## src/rtl/alu_seq_pkg.sv

```systemverilog
// alu_seq_pkg: shared opcodes, FSM encoding and default widths for the ALU/memory sequencer
package alu_seq_pkg;
   localparam int DEF_DATA_W = 8;
   localparam int DEF_ADDR_W = 4;
   localparam int DEF_MEM_W  = 16;
   localparam logic [2:0] OP_ADD = 3'b000;
   localparam logic [2:0] OP_SUB = 3'b001;
   localparam logic [2:0] OP_NOT = 3'b010;
   localparam logic [2:0] OP_AND = 3'b011;
   localparam logic [2:0] OP_OR  = 3'b100;
   localparam logic [2:0] OP_XOR = 3'b101;
   localparam logic [2:0] OP_SHL = 3'b110;
   localparam logic [2:0] OP_SHR = 3'b111;
   typedef enum logic [2:0] {S_IDLE, S_RD1, S_RD2, S_LAT, S_EXEC, S_WB} state_t;
endpackage

```

## src/rtl/alu_mem_sequencer.sv

```systemverilog
// alu_mem_sequencer: reads two operands from result memory, runs them through the ALU, writes the result back
module alu_mem_sequencer
   import alu_seq_pkg::*;
#(
   parameter int DATA_W = DEF_DATA_W,
   parameter int ADDR_W = DEF_ADDR_W,
   parameter int MEM_W  = DEF_MEM_W
) (
   input  logic              clk,
   input  logic              rst_n,
   input  logic              cmd_valid,
   output logic              cmd_ready,
   input  logic [2:0]        cmd_opcode,
   input  logic [ADDR_W-1:0] cmd_src1,
   input  logic [ADDR_W-1:0] cmd_src2,
   input  logic [ADDR_W-1:0] cmd_dst,
   output logic [ADDR_W-1:0] mem_addr,
   output logic              mem_we,
   output logic [MEM_W-1:0]  mem_wdata,
   input  logic [MEM_W-1:0]  mem_rdata,
   output logic [2:0]        alu_opcode,
   output logic [DATA_W-1:0] alu_op1,
   output logic [DATA_W-1:0] alu_op2,
   input  logic [DATA_W-1:0] alu_result,
   output logic              busy,
   output logic              done,
   output logic [DATA_W-1:0] done_result
);
   state_t state, state_nxt;
   logic [2:0] opc;
   logic [ADDR_W-1:0] src1, src2, dst;
   logic [DATA_W-1:0] op1, op2, res;
   logic accept;
   logic unused_rdata_hi;
   assign accept = cmd_valid && cmd_ready;
   assign unused_rdata_hi = ^mem_rdata[MEM_W-1:DATA_W];
   always_ff @(posedge clk)
      state <= !rst_n ? S_IDLE : state_nxt;
   always_comb begin
      state_nxt = state;
      case (state)
         S_IDLE:  state_nxt = accept ? S_RD1 : S_IDLE;
         S_RD1:   state_nxt = S_RD2;
         S_RD2:   state_nxt = S_LAT;
         S_LAT:   state_nxt = S_EXEC;
         S_EXEC:  state_nxt = S_WB;
         default: state_nxt = S_IDLE;
      endcase
   end
   // Registered read: data for the address driven in one state arrives in the next
   always_ff @(posedge clk) begin
      if (!rst_n) begin
         opc         <= '0;
         src1        <= '0;
         src2        <= '0;
         dst         <= '0;
         op1         <= '0;
         op2         <= '0;
         res         <= '0;
         done        <= 1'b0;
         done_result <= '0;
      end else begin
         if (accept) begin
            opc  <= cmd_opcode;
            src1 <= cmd_src1;
            src2 <= cmd_src2;
            dst  <= cmd_dst;
         end
         if (state == S_RD2) op1 <= mem_rdata[DATA_W-1:0];
         if (state == S_LAT) op2 <= mem_rdata[DATA_W-1:0];
         if (state == S_EXEC) res <= alu_result;
         if (state == S_WB) done_result <= res;
         done <= state == S_WB;
      end
   end
   always_comb begin
      cmd_ready  = state == S_IDLE;
      busy       = state != S_IDLE;
      mem_we     = state == S_WB;
      mem_addr   = state == S_RD1 ? src1 : state == S_RD2 ? src2 : state == S_WB ? dst : '0;
      mem_wdata  = state == S_WB ? {{(MEM_W-DATA_W){1'b0}}, res} : '0;
      alu_opcode = opc;
      alu_op1    = op1;
      alu_op2    = op2;
   end
endmodule

```

## config.mk

```make
export PLATFORM = asap7
export DESIGN_NAME = alu_mem_sequencer
export DESIGN_NICKNAME = d
export VERILOG_FILES = /design/src/rtl/alu_seq_pkg.sv /design/src/rtl/alu_mem_sequencer.sv
export SDC_FILE = /design/constraint.sdc
export NUM_CORES = 1
export LEC_CHECK = 0
export BUFFER_PORTS_ARGS = -buffer_cell BUFx2_ASAP7_75t_R
export CAP_MARGIN = 10
export CORE_MARGIN = 2
export CORE_UTILIZATION = 25
export CORNER = BC
export DETAILED_ROUTE_END_ITERATION = 12
export HOLD_SLACK_MARGIN = 10.0
export SYNTH_ARGS = -nofsm -noshare
export SYNTH_HDL_FRONTEND = slang
export SYNTH_SLANG_ARGS = --single-unit
```

## constraint.sdc

```tcl
# times in ps, capacitances in fF
create_clock -name clk -period 160 [get_ports clk]
set_input_delay 0 -clock clk [delete_from_list [all_inputs] [get_ports clk]]
set_output_delay 0 -clock clk [all_outputs]
set_load 5 [all_outputs]
```

# --- After elaboration in Yosys (flattened, before gate mapping) ---
# Index checks and enable logic that the tools add are counted.
# W data, S select, Z words.
word_totals:
  ff_bits: 51
  in_bits: 42
  output_inout_bits: 51
  word_cells: 24
op_classes:
  n_eq_ne: 5
  n_mux: 6
  reduce_logical: 3
ops:
  columns: ["cell", "n"]
  rows:
  - ["$pmux W3 S5", 1]
  - ["$mux W4", 3]
  - ["$mux W8", 1]
  - ["$eq A3 B2 Y1 const B", 2]
  - ["$eq A3 B3 Y1 const B", 2]
  - ["$eq A3 B1 Y1 const B", 1]
  - ["$logic_not A3 Y1", 1]
  - ["$reduce_bool A3 Y1", 1]
  - ["$logic_and A1 B1 Y1", 1]
  - ["$mux W1", 1]

# --- Depth between registers and ports, before layout ---
# Gate-level depths: netlist of run 1.
logic_depth:
  depth_word: 4
  mapped_depth: 5
  ltp_nobuf: 3

# --- Worst setup path after synthesis of run 1 ---
# No wires, ideal clock.
synth_timing:
  kind: "register to register"
  start: "register state[2]"
  end: "register done"
  setup_ps: 15.1
  arrival_time_ps: 137.7
  required_time_ps: 144.9
  setup_slack_ps: 7.3
  stages_incl_launch_ff: 6
  n_path_buf: 2
  period_less_slack_ps: 152.7
  cell_sequence: "DFFHQNx1 BUFx6f INVx2 AND3x1 BUFx2 AND2x2"
synth_between:
  elab_chain_cells: 1
synth_rtl:
  columns: ["element", "line_no", "text"]
  rows:
  - ["start: declaration", "alu_mem_sequencer.sv:29", "state_t state, state_nxt;"]
  - ["start signal: assignment", "alu_mem_sequencer.sv:38", "state <= !rst_n ? S_IDLE : state_nxt;"]
  - ["$eq A3 B3 Y1", null, null]
  - ["net mem_we", "alu_mem_sequencer.sv:18", "output logic mem_we,"]
  - ["end signal: assignment", "alu_mem_sequencer.sv:60", "done <= 1'b0;"]
  - ["end signal: assignment", "alu_mem_sequencer.sv:73", "done <= state == S_WB;"]
  - ["end: declaration", "alu_mem_sequencer.sv:26", "output logic done,"]
# The timed path passes the listed nets, and every way through them passes these cells.
# A chain may end at the register's enable or synchronous reset.

# --- Final worst setup path of run 1 ---
layout_timing:
  start: "register state[0]"
  end: "output port mem_addr[3]"
layout_between:
  elab_chain_cells: 4
  elab_cells_between_ends: 6
  cone_classes: "eq/ne (3); mux (3)"
layout_rtl:
  columns: ["element", "line_no", "text"]
  rows:
  - ["$eq A3 B3 Y1", "alu_mem_sequencer.sv:80", "mem_addr = state == S_RD1 ? src1 : state == S_RD2 ? src2 : state == S_WB ? dst : '0;"]
  - ["$mux W4 (2 in a row)", "alu_mem_sequencer.sv:80", null]
  - ["$mux W4 (*)", "alu_mem_sequencer.sv:80", null]
  - ["end: declaration", "alu_mem_sequencer.sv:17", "output logic [ADDR_W-1:0] mem_addr,"]
# Mark *: on every way between the ends. The rest lies on a longest branch, timed or not.

==> results.sh, run 1 <==
export IMPL_timing_final_ws_setup_ps=-17.3
export IMPL_finalCriticalPeriod_ps=177
export IMPL_synth_seq_cells=51
export IMPL_dieWidth_um=15.6
export IMPL_vias=3152
export IMPL_utilization_pct=40.9
export IMPL_power_leakage_nw=38.5
export IMPL_tightest_slew_ps=119
export IMPL_nets=495
export IMPL_cts_sinks=51
export IMPL_ant_nets=0
export IMPL_first_global_vias=2959
export IMPL_ys_top_cells_by_area="DFFHQNx1 44%, OA211x2 16%, OR4x1 7.3%, INVx1 6.3%, BUFx2 5.2%"
export IMPL_cts_reportedPaths_clkPinSlew_ps=21
export IMPL_fmax_mhz=5640
export IMPL_r2r_start="state[2]"
export IMPL_start_util_pct=25.7
export IMPL_synth_top_area_cell="DFFHQNx1"
export IMPL_coreArea_um2=130
export IMPL_finalMaxSlewViolations=0
export IMPL_die_area_um2=242
export IMPL_io_pins=93
export IMPL_synth_xor_xnor_area_share_pct=0
export IMPL_ctsRootBufferMaster="BUFx4"
export IMPL_grt_setup_unrepaired="yes"
export IMPL_worst_r2r_path_depth=5
export IMPL_syn_avg_cell_area_um2=0.126
export IMPL_route_detailed_drc=0
export IMPL_die_y_um=15.6
export IMPL_criticalPathCategory="flip-flop to primary output"
export IMPL_most_common_layout_cells="155 x BUFx2, 50 x DFFHQNx1, 47 x INVx1, 47 x OA211x2"
export IMPL_wl_per_cell_um=1.84
export IMPL_clockBufferDepth=2
export IMPL_grt_usage_pct=4.67
export IMPL_portBuffers=76
export IMPL_grt_pass1_wl_mm=1.47
export IMPL_drt_iter0_drc=84
export IMPL_drt_wl_total_um=988
export IMPL_post_dp_cell_area_um2=40.7
export IMPL_synth_cell_types=21
export IMPL_post_place_ws_ps=-4.75
export IMPL_grt_max_degree=52
export IMPL_skew_ps=2.60
export IMPL_synth_simple_area_share_pct=22.9
export IMPL_seq_area_frac_synth_pct=44.4
export IMPL_setup_viol=27
export IMPL_dp_hpwl_um=652
export IMPL_hp_start="cmd_src1[3]"
export IMPL_synth_top_area_share_pct=44.4
export IMPL_syn_inst=265
export IMPL_maxCapViolCount=0
export IMPL_antennaDiodeCount=0
export IMPL_worst_ep_required_time_ps=160
export IMPL_hold_end="src1[3]"
export IMPL_gp_congestion=0.544
export IMPL_netlist_area_um2=33.5
export IMPL_critPathMaxFanout=6
export IMPL_crit_start="state[0]"
export IMPL_synth_compound_area_share_pct=18.3
export IMPL_startpoint_type="flip-flop"
export IMPL_max_slew_margin_pct=62.8
export IMPL_status="complete, but fails checks"
export IMPL_hold_class="input port to flip-flop"
export IMPL_hold_viol_final=0
export IMPL_hold_depth=5
export IMPL_r2r_end="alu_opcode[2]"
export IMPL_drive_gt1_share_pct=66.5
export IMPL_power_density_nw_per_um2=21900
export IMPL_area_growth_pct=59.3
export IMPL_mostFrequentLayoutCell="BUFx2"
export IMPL_violations="negative setup slack"
export IMPL_synth_adder_area_share_pct=0
export IMPL_clk_latency_ps=44
export IMPL_min_period_over_period_pct=111
export IMPL_yosys_warnings=1
export IMPL_synth_comb_area_leader="simple AND/OR/NAND/NOR gates"
export IMPL_grt_overflow_total=0
export IMPL_hold_worst_slack_ps=11.0
export IMPL_drt_pass1_iterations=4
export IMPL_power_mw=1.17
export IMPL_ir_worst_vdd_uv=4370
export IMPL_r2r_setup_slack_ps=-2
export IMPL_cts_tree="built"
export IMPL_cts_buffers=5
export IMPL_fin_area_um2=53.3
export IMPL_htreeDepth=2
export IMPL_placementRows=42
export IMPL_critPathCaptureType="primary output"
export IMPL_vias_per_cell=5.86
export IMPL_worstPathArrival_ps=177
[worst max-delay path by stage]
stage                             end  slack (ps)
after floorplan                  done           7
after global placement     alu_op1[4]          -2
after detailed placement   alu_op1[4]          -5
after CTS                 mem_addr[2]         -19
after global routing      mem_addr[3]         -24
final                     mem_addr[3]         -17
[cell usage after synthesis]
master	number
AND3x4	1
NOR2x1	3
OA21x2	2
INVx1	48
BUFx2	24
BUFx6f	4
BUFx3	2
NAND2x2	1
NAND2x1	1
TIELOx1	1
AO221x1	3
AND2x2	14
AND4x2	1
OA211x2	47
OR3x1	10
AND4x1	7
AND3x1	3
OR2x2	15
OR4x1	24
DFFHQNx1	51
INVx2	3
[layout make-up]
type	instances	area, µm²
clock buffer	8	0.889
fill	683	77.1
inverter	51	2.35
multi-input combinational	134	15.0
sequential	51	14.9
tap	84	2.45
tie	8	0.350
timing repair buffer	202	17.4
[per-stage QoR]
stage / TNS, ps / cells
after floorplan: 0 / 272
after global placement: -14.3 / 416
after detailed placement: -39.6 / 416
after CTS: -321 / 527
after global routing: -368 / 538
final: -226 / 538
[timing repair]
action | in CTS | in global routing
setup buffers | 9 | 7
resized for setup | 66 | 26
hold buffers | 92 | 0
endpoints found under the hold margin | 40 | 0
cloned | 2 | 6
setup endpoints to repair | 15 | 38
pin swaps | 6 | 15
[metal layers]
layer,vias up,wire length [µm],GRT usage (%)
M1,1267,-,-
M2,1666,382,9.39
M3,164,477,9.41
M4,55,77,1.87
M5,0,50,2.03
M6,0,0,0
M7,-,0,0
[flip-flops by register name, indices dropped and copies added (netlist names)]
signal and cells:
alu_op1 8, dst 4, src2 4, src1 4, alu_op2 8, state 3
done 1, res 8, alu_opcode 3, done_result 8
[power by group]
| part | internal, mW | switching [mW] |
|---|---|---|
| combinational | 0.186 | 0.163 |
| sequential | 0.523 | 0.0102 |
| clock | 0.133 | 0.150 |
[worst max-delay path: stages, from the launching register on]
cell	delay, ps
DFFHQNx2	50
BUFx6f	18
BUFx12f	13
AND4x1	12
OR3x1	22
BUFx3	18
[cells by family after synthesis]
family	count (synthesis)
AND/OR/NAND/NOR	80
AO/OA/AOI/OAI	52
other	1
flip-flops	51
buffers and inverters	81
(Power assumes the default switching activity.)
==> run 2: changes to the inputs <==
- ABC_AREA: default -> 1
==> results.sh, run 2 <==
export IMPL_status="complete, but fails checks"
export IMPL_violations="negative setup slack"
export IMPL_nets=599
export IMPL_ant_nets=0
export IMPL_drt_iter0_drc=33
export IMPL_finalCriticalPeriod_ps=188
export IMPL_gp_congestion=0.532
export IMPL_synth_top_area_share_pct=38.1
export IMPL_grt_setup_unrepaired="yes"
export IMPL_first_global_vias=3113
export IMPL_maxCapViolCount=0
export IMPL_vias_per_cell=5.25
export IMPL_grt_max_degree=23
export IMPL_power_leakage_nw=41.8
export IMPL_route_detailed_drc=0
export IMPL_cts_buffers=5
export IMPL_cp_cell_sequence="INVx3 > NOR2x2 > NAND2x2 > INVx3 > NAND2x2 > INVx1 > BUFx3"
export IMPL_cts_reportedPaths_clkPinSlew_ps=23
export IMPL_async_flop_share_pct=0
export IMPL_skew_ps=2.30
export IMPL_hold_worst_slack_ps=10.8
export IMPL_utilization_pct=41.4
export IMPL_synth_top_flop_cell="DFFHQNx1"
export IMPL_die_y_um=16.5
export IMPL_grt_usage_pct=4.53
export IMPL_netlist_area_um2=39.1
export IMPL_timing_final_ws_setup_ps=-28.2
export IMPL_ctsRootBufferMaster="BUFx4"
export IMPL_finalMaxSlewViolations=0
export IMPL_coreArea_um2=151
export IMPL_start_util_pct=25.9
export IMPL_yosys_warnings=1
export IMPL_grt_pass1_wl_mm=1.56
export IMPL_ir_worst_vdd_uv=5370
export IMPL_die_area_um2=272
export IMPL_dieWidth_um=16.5
export IMPL_seq_area_frac_synth_pct=38.1
export IMPL_fin_cells=648
export IMPL_tightest_slew_ps=61.6
export IMPL_post_dp_cell_area_um2=47.9
export IMPL_clockBufferDepth=2
export IMPL_syn_avg_cell_area_um2=0.125
export IMPL_worstPathArrival_ps=188
export IMPL_grt_overflow_total=0
export IMPL_fmax_mhz=5310
export IMPL_clk_latency_ps=45
export IMPL_drt_wl_total_mm=1.06
export IMPL_area_growth_pct=60.1
export IMPL_placementRows=45
export IMPL_startpoint_type="flip-flop"
export IMPL_synth_cell_types=20
export IMPL_synth_common_cells="58 x INVx1, 57 x NAND2x1, 51 x DFFHQNx1"
export IMPL_cpMaxStageDelayCell="DFFHQNx2"
export IMPL_synth_most_common_cell="INVx1"
export IMPL_max_slew_margin_pct=80.8
export IMPL_cpPeakStageDelay_ps=52
export IMPL_cts_tree="built"
export IMPL_power_density_nw_per_um2=21300
export IMPL_syn_inst=312
export IMPL_htreeDepth=2
export IMPL_critPathMaxFanout=4
export IMPL_hold_class="input port to flip-flop"
export IMPL_tns_ps=-361
export IMPL_worst_ep_required_time_ps=160
export IMPL_min_period_over_period_pct=118
export IMPL_io_pins=93
export IMPL_vias=3400
export IMPL_fin_area_um2=62.5
export IMPL_synth_top_area_cell="DFFHQNx1"
export IMPL_placedCellCount=482
export IMPL_ys_top_cells_by_area="DFFHQNx1 38%, NAND2x1 13%, AOI21x1 13%, NAND3x1 11%, OAI21x1 6.9%"
export IMPL_post_place_ws_ps=9.59
export IMPL_mostFrequentLayoutCell="BUFx2"
export IMPL_hold_viol_final=0
export IMPL_criticalPathCategory="flip-flop to primary output"
export IMPL_drive_gt1_share_pct=53.2
export IMPL_antennaDiodeCount=0
export IMPL_portBuffers=76
export IMPL_synth_seq_cells=51
export IMPL_cts_sinks=51
export IMPL_fill_cells=774
export IMPL_power_mw=1.33
export IMPL_critPathCaptureType="primary output"
export IMPL_drt_pass1_iterations=3
export IMPL_wl_per_cell_um=1.64
export IMPL_dp_hpwl_um=693
export IMPL_most_common_layout_cells="191 x BUFx2, 56 x INVx1, 49 x DFFHQNx1"
export IMPL_setup_viol=16
## run 2: routing by layer
| metal | vias up | track usage [%] | wire (µm) |
|---|---|---|---|
| M5 | 0 | 1.54 | 65 |
| M7 | - | 0 | 0 |
| M1 | 1425 | - | - |
| M6 | 0 | 0 | 0 |
| M3 | 128 | 8.83 | 499 |
| M2 | 1792 | 9.15 | 407 |
| M4 | 55 | 2.60 | 92 |
## run 2: layout make-up
type                       count  area, µm²  area share (%)
sequential                    51       14.9            23.8
clock inverter                 3      0.292           0.466
inverter                      63       2.92            4.66
timing repair inverter         1     0.0729           0.117
multi-input combinational    175       20.4            32.7
clock buffer                   5      0.510           0.816
tie                            8      0.350           0.559
timing repair buffer         252       20.5            32.7
tap                           90       2.62            4.20
## run 2: cell families after synthesis
logic type,after synthesis,synth area share (%)
flip-flops,51,38.1
AO/OA/AOI/OAI,66,19.6
buffers and inverters,85,12.1
other,1,0.112
AND/OR/NAND/NOR,109,30.1
## run 2: critical path, delay by kind of cell, from the launching register on
kind	cells	cell delay [ps]
AND/OR/NAND/NOR	3	39
buffers and inverters	4	49
flip-flops	1	52
## run 2: what timing repair did
action                                 in CTS  in global routing
setup buffers                              10                 19
setup endpoints to repair                  15                 39
gates cloned                                1                  2
pin swaps                                   6                  7
endpoints found under the hold margin      51                 18
resized for setup                          29                 27
hold buffers                              102                 28
## run 2: final timing paths
path | slack, ps | end | startpoint | cells past startpoint
min | 11 | alu_opcode[0] | cmd_valid | 6
max reg2reg | -0.9 | src2[1] | state[2] | 8
max | -28 | mem_wdata[1] | state[1] | 7
min reg2reg | 45 | alu_opcode[0] | alu_opcode[0] | 3
## run 2: power by group
part	internal, mW	switching, mW
clock	0.0908	0.180
sequential	0.526	0.0127
combinational	0.240	0.285
==> run 3: changes to the inputs <==
--- a/config.mk
+++ b/config.mk
@@ -9,5 +9,5 @@
 export BUFFER_PORTS_ARGS = -buffer_cell BUFx2_ASAP7_75t_R
 export CAP_MARGIN = 10
-export CORE_MARGIN = 2
+export CORE_MARGIN = 0.75
 export CORE_UTILIZATION = 25
 export CORNER = BC
==> constraint.sdc (replaced) <==
# times in ps, capacitances in fF
create_clock -name clk -period 160 [get_ports clk]
set_input_delay 0 -clock clk [delete_from_list [all_inputs] [get_ports clk]]
set_output_delay 0 -clock clk [all_outputs]
set_load 1 [all_outputs]
==> results.sh, run 3 (same netlist as run 2, synthesis figures left out) <==
export IMPL_status="complete, but fails checks"
export IMPL_violations="negative setup slack"
export IMPL_p_comb_share_pct=33.0
export IMPL_dp_hpwl_um=586
export IMPL_critPathMaxFanout=5
export IMPL_first_global_vias=3308
export IMPL_route_detailed_drc=0
export IMPL_vias_per_cell=5.04
export IMPL_startpoint_type="flip-flop"
export IMPL_m2_length_um=359
export IMPL_setup_viol=18
export IMPL_htreeDepth=2
export IMPL_routed_wl_m3_um=470
export IMPL_power_mw=1.45
export IMPL_finalCriticalPeriod_ps=183
export IMPL_placementRows=46
export IMPL_hold_class="input port to flip-flop"
export IMPL_coreArea_um2=155
export IMPL_dieWidth_um=14.0
export IMPL_antennaDiodeCount=0
export IMPL_cts_tree="built"
export IMPL_die_area_um2=196
export IMPL_clk_latency_ps=45
export IMPL_drt_wl_total_um=932
export IMPL_skew_ps=2.63
export IMPL_post_place_ws_ps=2.42
export IMPL_portBuffers=76
export IMPL_ir_worst_vdd_uv=8290
export IMPL_hold_viol_final=0
export IMPL_grt_max_degree=18
export IMPL_min_period_over_period_pct=114
export IMPL_ctsRootBufferMaster="BUFx4"
export IMPL_cp_cell_sequence="BUFx3 > NOR2x2 > NAND2x2 > INVx5 > NAND2x2 > INVx2 > BUFx3"
export IMPL_p_switching_mw=0.447
export IMPL_drt_pass1_iterations=3
export IMPL_clockBufferDepth=2
export IMPL_max_slew_margin_pct=81.9
export IMPL_grt_usage_pct=5.83
export IMPL_start_util_pct=25.2
export IMPL_nets=599
export IMPL_maxCapViolCount=0
export IMPL_p_int_mw=0.999
export IMPL_path_delay_family="flip-flops"
export IMPL_cpMaxStageDelayCell="DFFHQNx2"
export IMPL_worstPathArrival_ps=183
export IMPL_die_y_um=14.0
export IMPL_finalMaxSlewViolations=0
export IMPL_fill_cells=755
export IMPL_cts_buffers=5
export IMPL_worst_ep_required_time_ps=160
export IMPL_grt_overflow_total=0
export IMPL_seq_power_share_pct=37.2
export IMPL_wl_per_cell_um=1.43
export IMPL_hold_worst_slack_ps=14.0
export IMPL_pwr_share_clk_pct=29.8
export IMPL_area_growth_pct=63.2
export IMPL_fmax_mhz=5460
export IMPL_criticalPathCategory="flip-flop to primary output"
export IMPL_power_density_nw_per_um2=22700
export IMPL_cpPeakStageDelay_ps=47
export IMPL_vias=3276
export IMPL_critPathCaptureType="primary output"
export IMPL_ant_nets=0
export IMPL_drt_iter0_drc=34
export IMPL_path_buf_inv=4
export IMPL_grt_setup_unrepaired="yes"
export IMPL_drive_gt1_share_pct=54.3
export IMPL_most_common_layout_cells="191 x BUFx2, 54 x INVx1, 49 x DFFHQNx1"
export IMPL_timing_final_ws_setup_ps=-23.0
export IMPL_grt_pass1_wl_mm=1.44
export IMPL_power_leakage_nw=42.9
export IMPL_route_m4_wl_um=63
export IMPL_cts_sinks=51
export IMPL_io_pins=93
export IMPL_gp_congestion=0.531
export IMPL_tns_ps=-288
export IMPL_swShare_pct=30.9
export IMPL_cts_reportedPaths_clkPinSlew_ps=23
export IMPL_mostFrequentLayoutCell="BUFx2"
export IMPL_tightest_slew_ps=57.8
==> run 3: layout make-up <==
cell class,count,area (µm²),area share [%]
multi-input combinational,175,20.9,32.8
timing repair buffer,252,20.3,31.9
sequential,51,14.9,23.4
inverter,63,3.02,4.73
tap,92,2.68,4.21
clock buffer,7,1.39,2.17
tie,8,0.350,0.549
clock inverter,1,0.117,0.183
timing repair inverter,1,0.0729,0.114
==> run 3: power by group through the flow <==
stage / registers, mW / clock network, mW / logic [mW]
final: 0.538 / 0.430 / 0.477
after global routing: 0.540 / 0.450 / 0.501
after CTS: 0.538 / 0.436 / 0.440
after detailed placement: 0.561 / 0 / 0.319
after global placement: 0.561 / 0 / 0.318
after floorplan: 0.557 / 0 / 0.241
==> run 3: metrics by stage <==
| step | instance area (µm²) | utilization, % | instances |
|---|---|---|---|
| after CTS | 59.9 | 38.7 | 615 |
| after global routing | 63.8 | 41.2 | 650 |
| after detailed placement | 47.9 | 30.9 | 485 |
| after floorplan | 39.4 | - | 319 |
| after global placement | 47.9 | 30.9 | 485 |
| final | 63.8 | 41.2 | 650 |
==> run 3: metal layers <==
| layer | part of all wire [%] | up-vias | track usage (%) |
|---|---|---|---|
| M1 | - | 1421 | - |
| M7 | 0 | - | 0 |
| M5 | 4.1 | 0 | 1.75 |
| M4 | 6.8 | 51 | 2.41 |
| M2 | 39 | 1662 | 11.9 |
| M6 | 0 | 0 | 0 |
| M3 | 50 | 142 | 12.3 |
==> run 3: repair_timing <==
action                                 CTS  global route
resized for setup                       37            25
setup endpoints to repair               15            32
setup buffers                           19            11
hold buffers                           103            26
gates cloned                             1             1
pin swaps                                8            13
endpoints found under the hold margin   50            13
==> run 3: worst reg2reg max path, stage delays in order (launching register included) <==
cell	delay, ps
DFFHQNx2	47
BUFx3	18
NAND2x2	8
NOR2x2	14
BUFx6f	18
BUFx3	14
BUFx6f	14
NAND2x1	9
AOI21x1	9
==> run 3: path summary, 6_finish.rpt <==
| kind | startpoint | endpoint | slack [ps] | cells past startpoint |
|---|---|---|---|---|
| worst max-delay path | state[0] | mem_wdata[3] | -23 | 7 |
| worst min register to register | alu_opcode[1] | alu_opcode[1] | 45 | 3 |
| worst min-delay path | cmd_valid | alu_opcode[1] | 14 | 6 |
| worst max register to register | state[0] | alu_op1[7] | -2 | 8 |
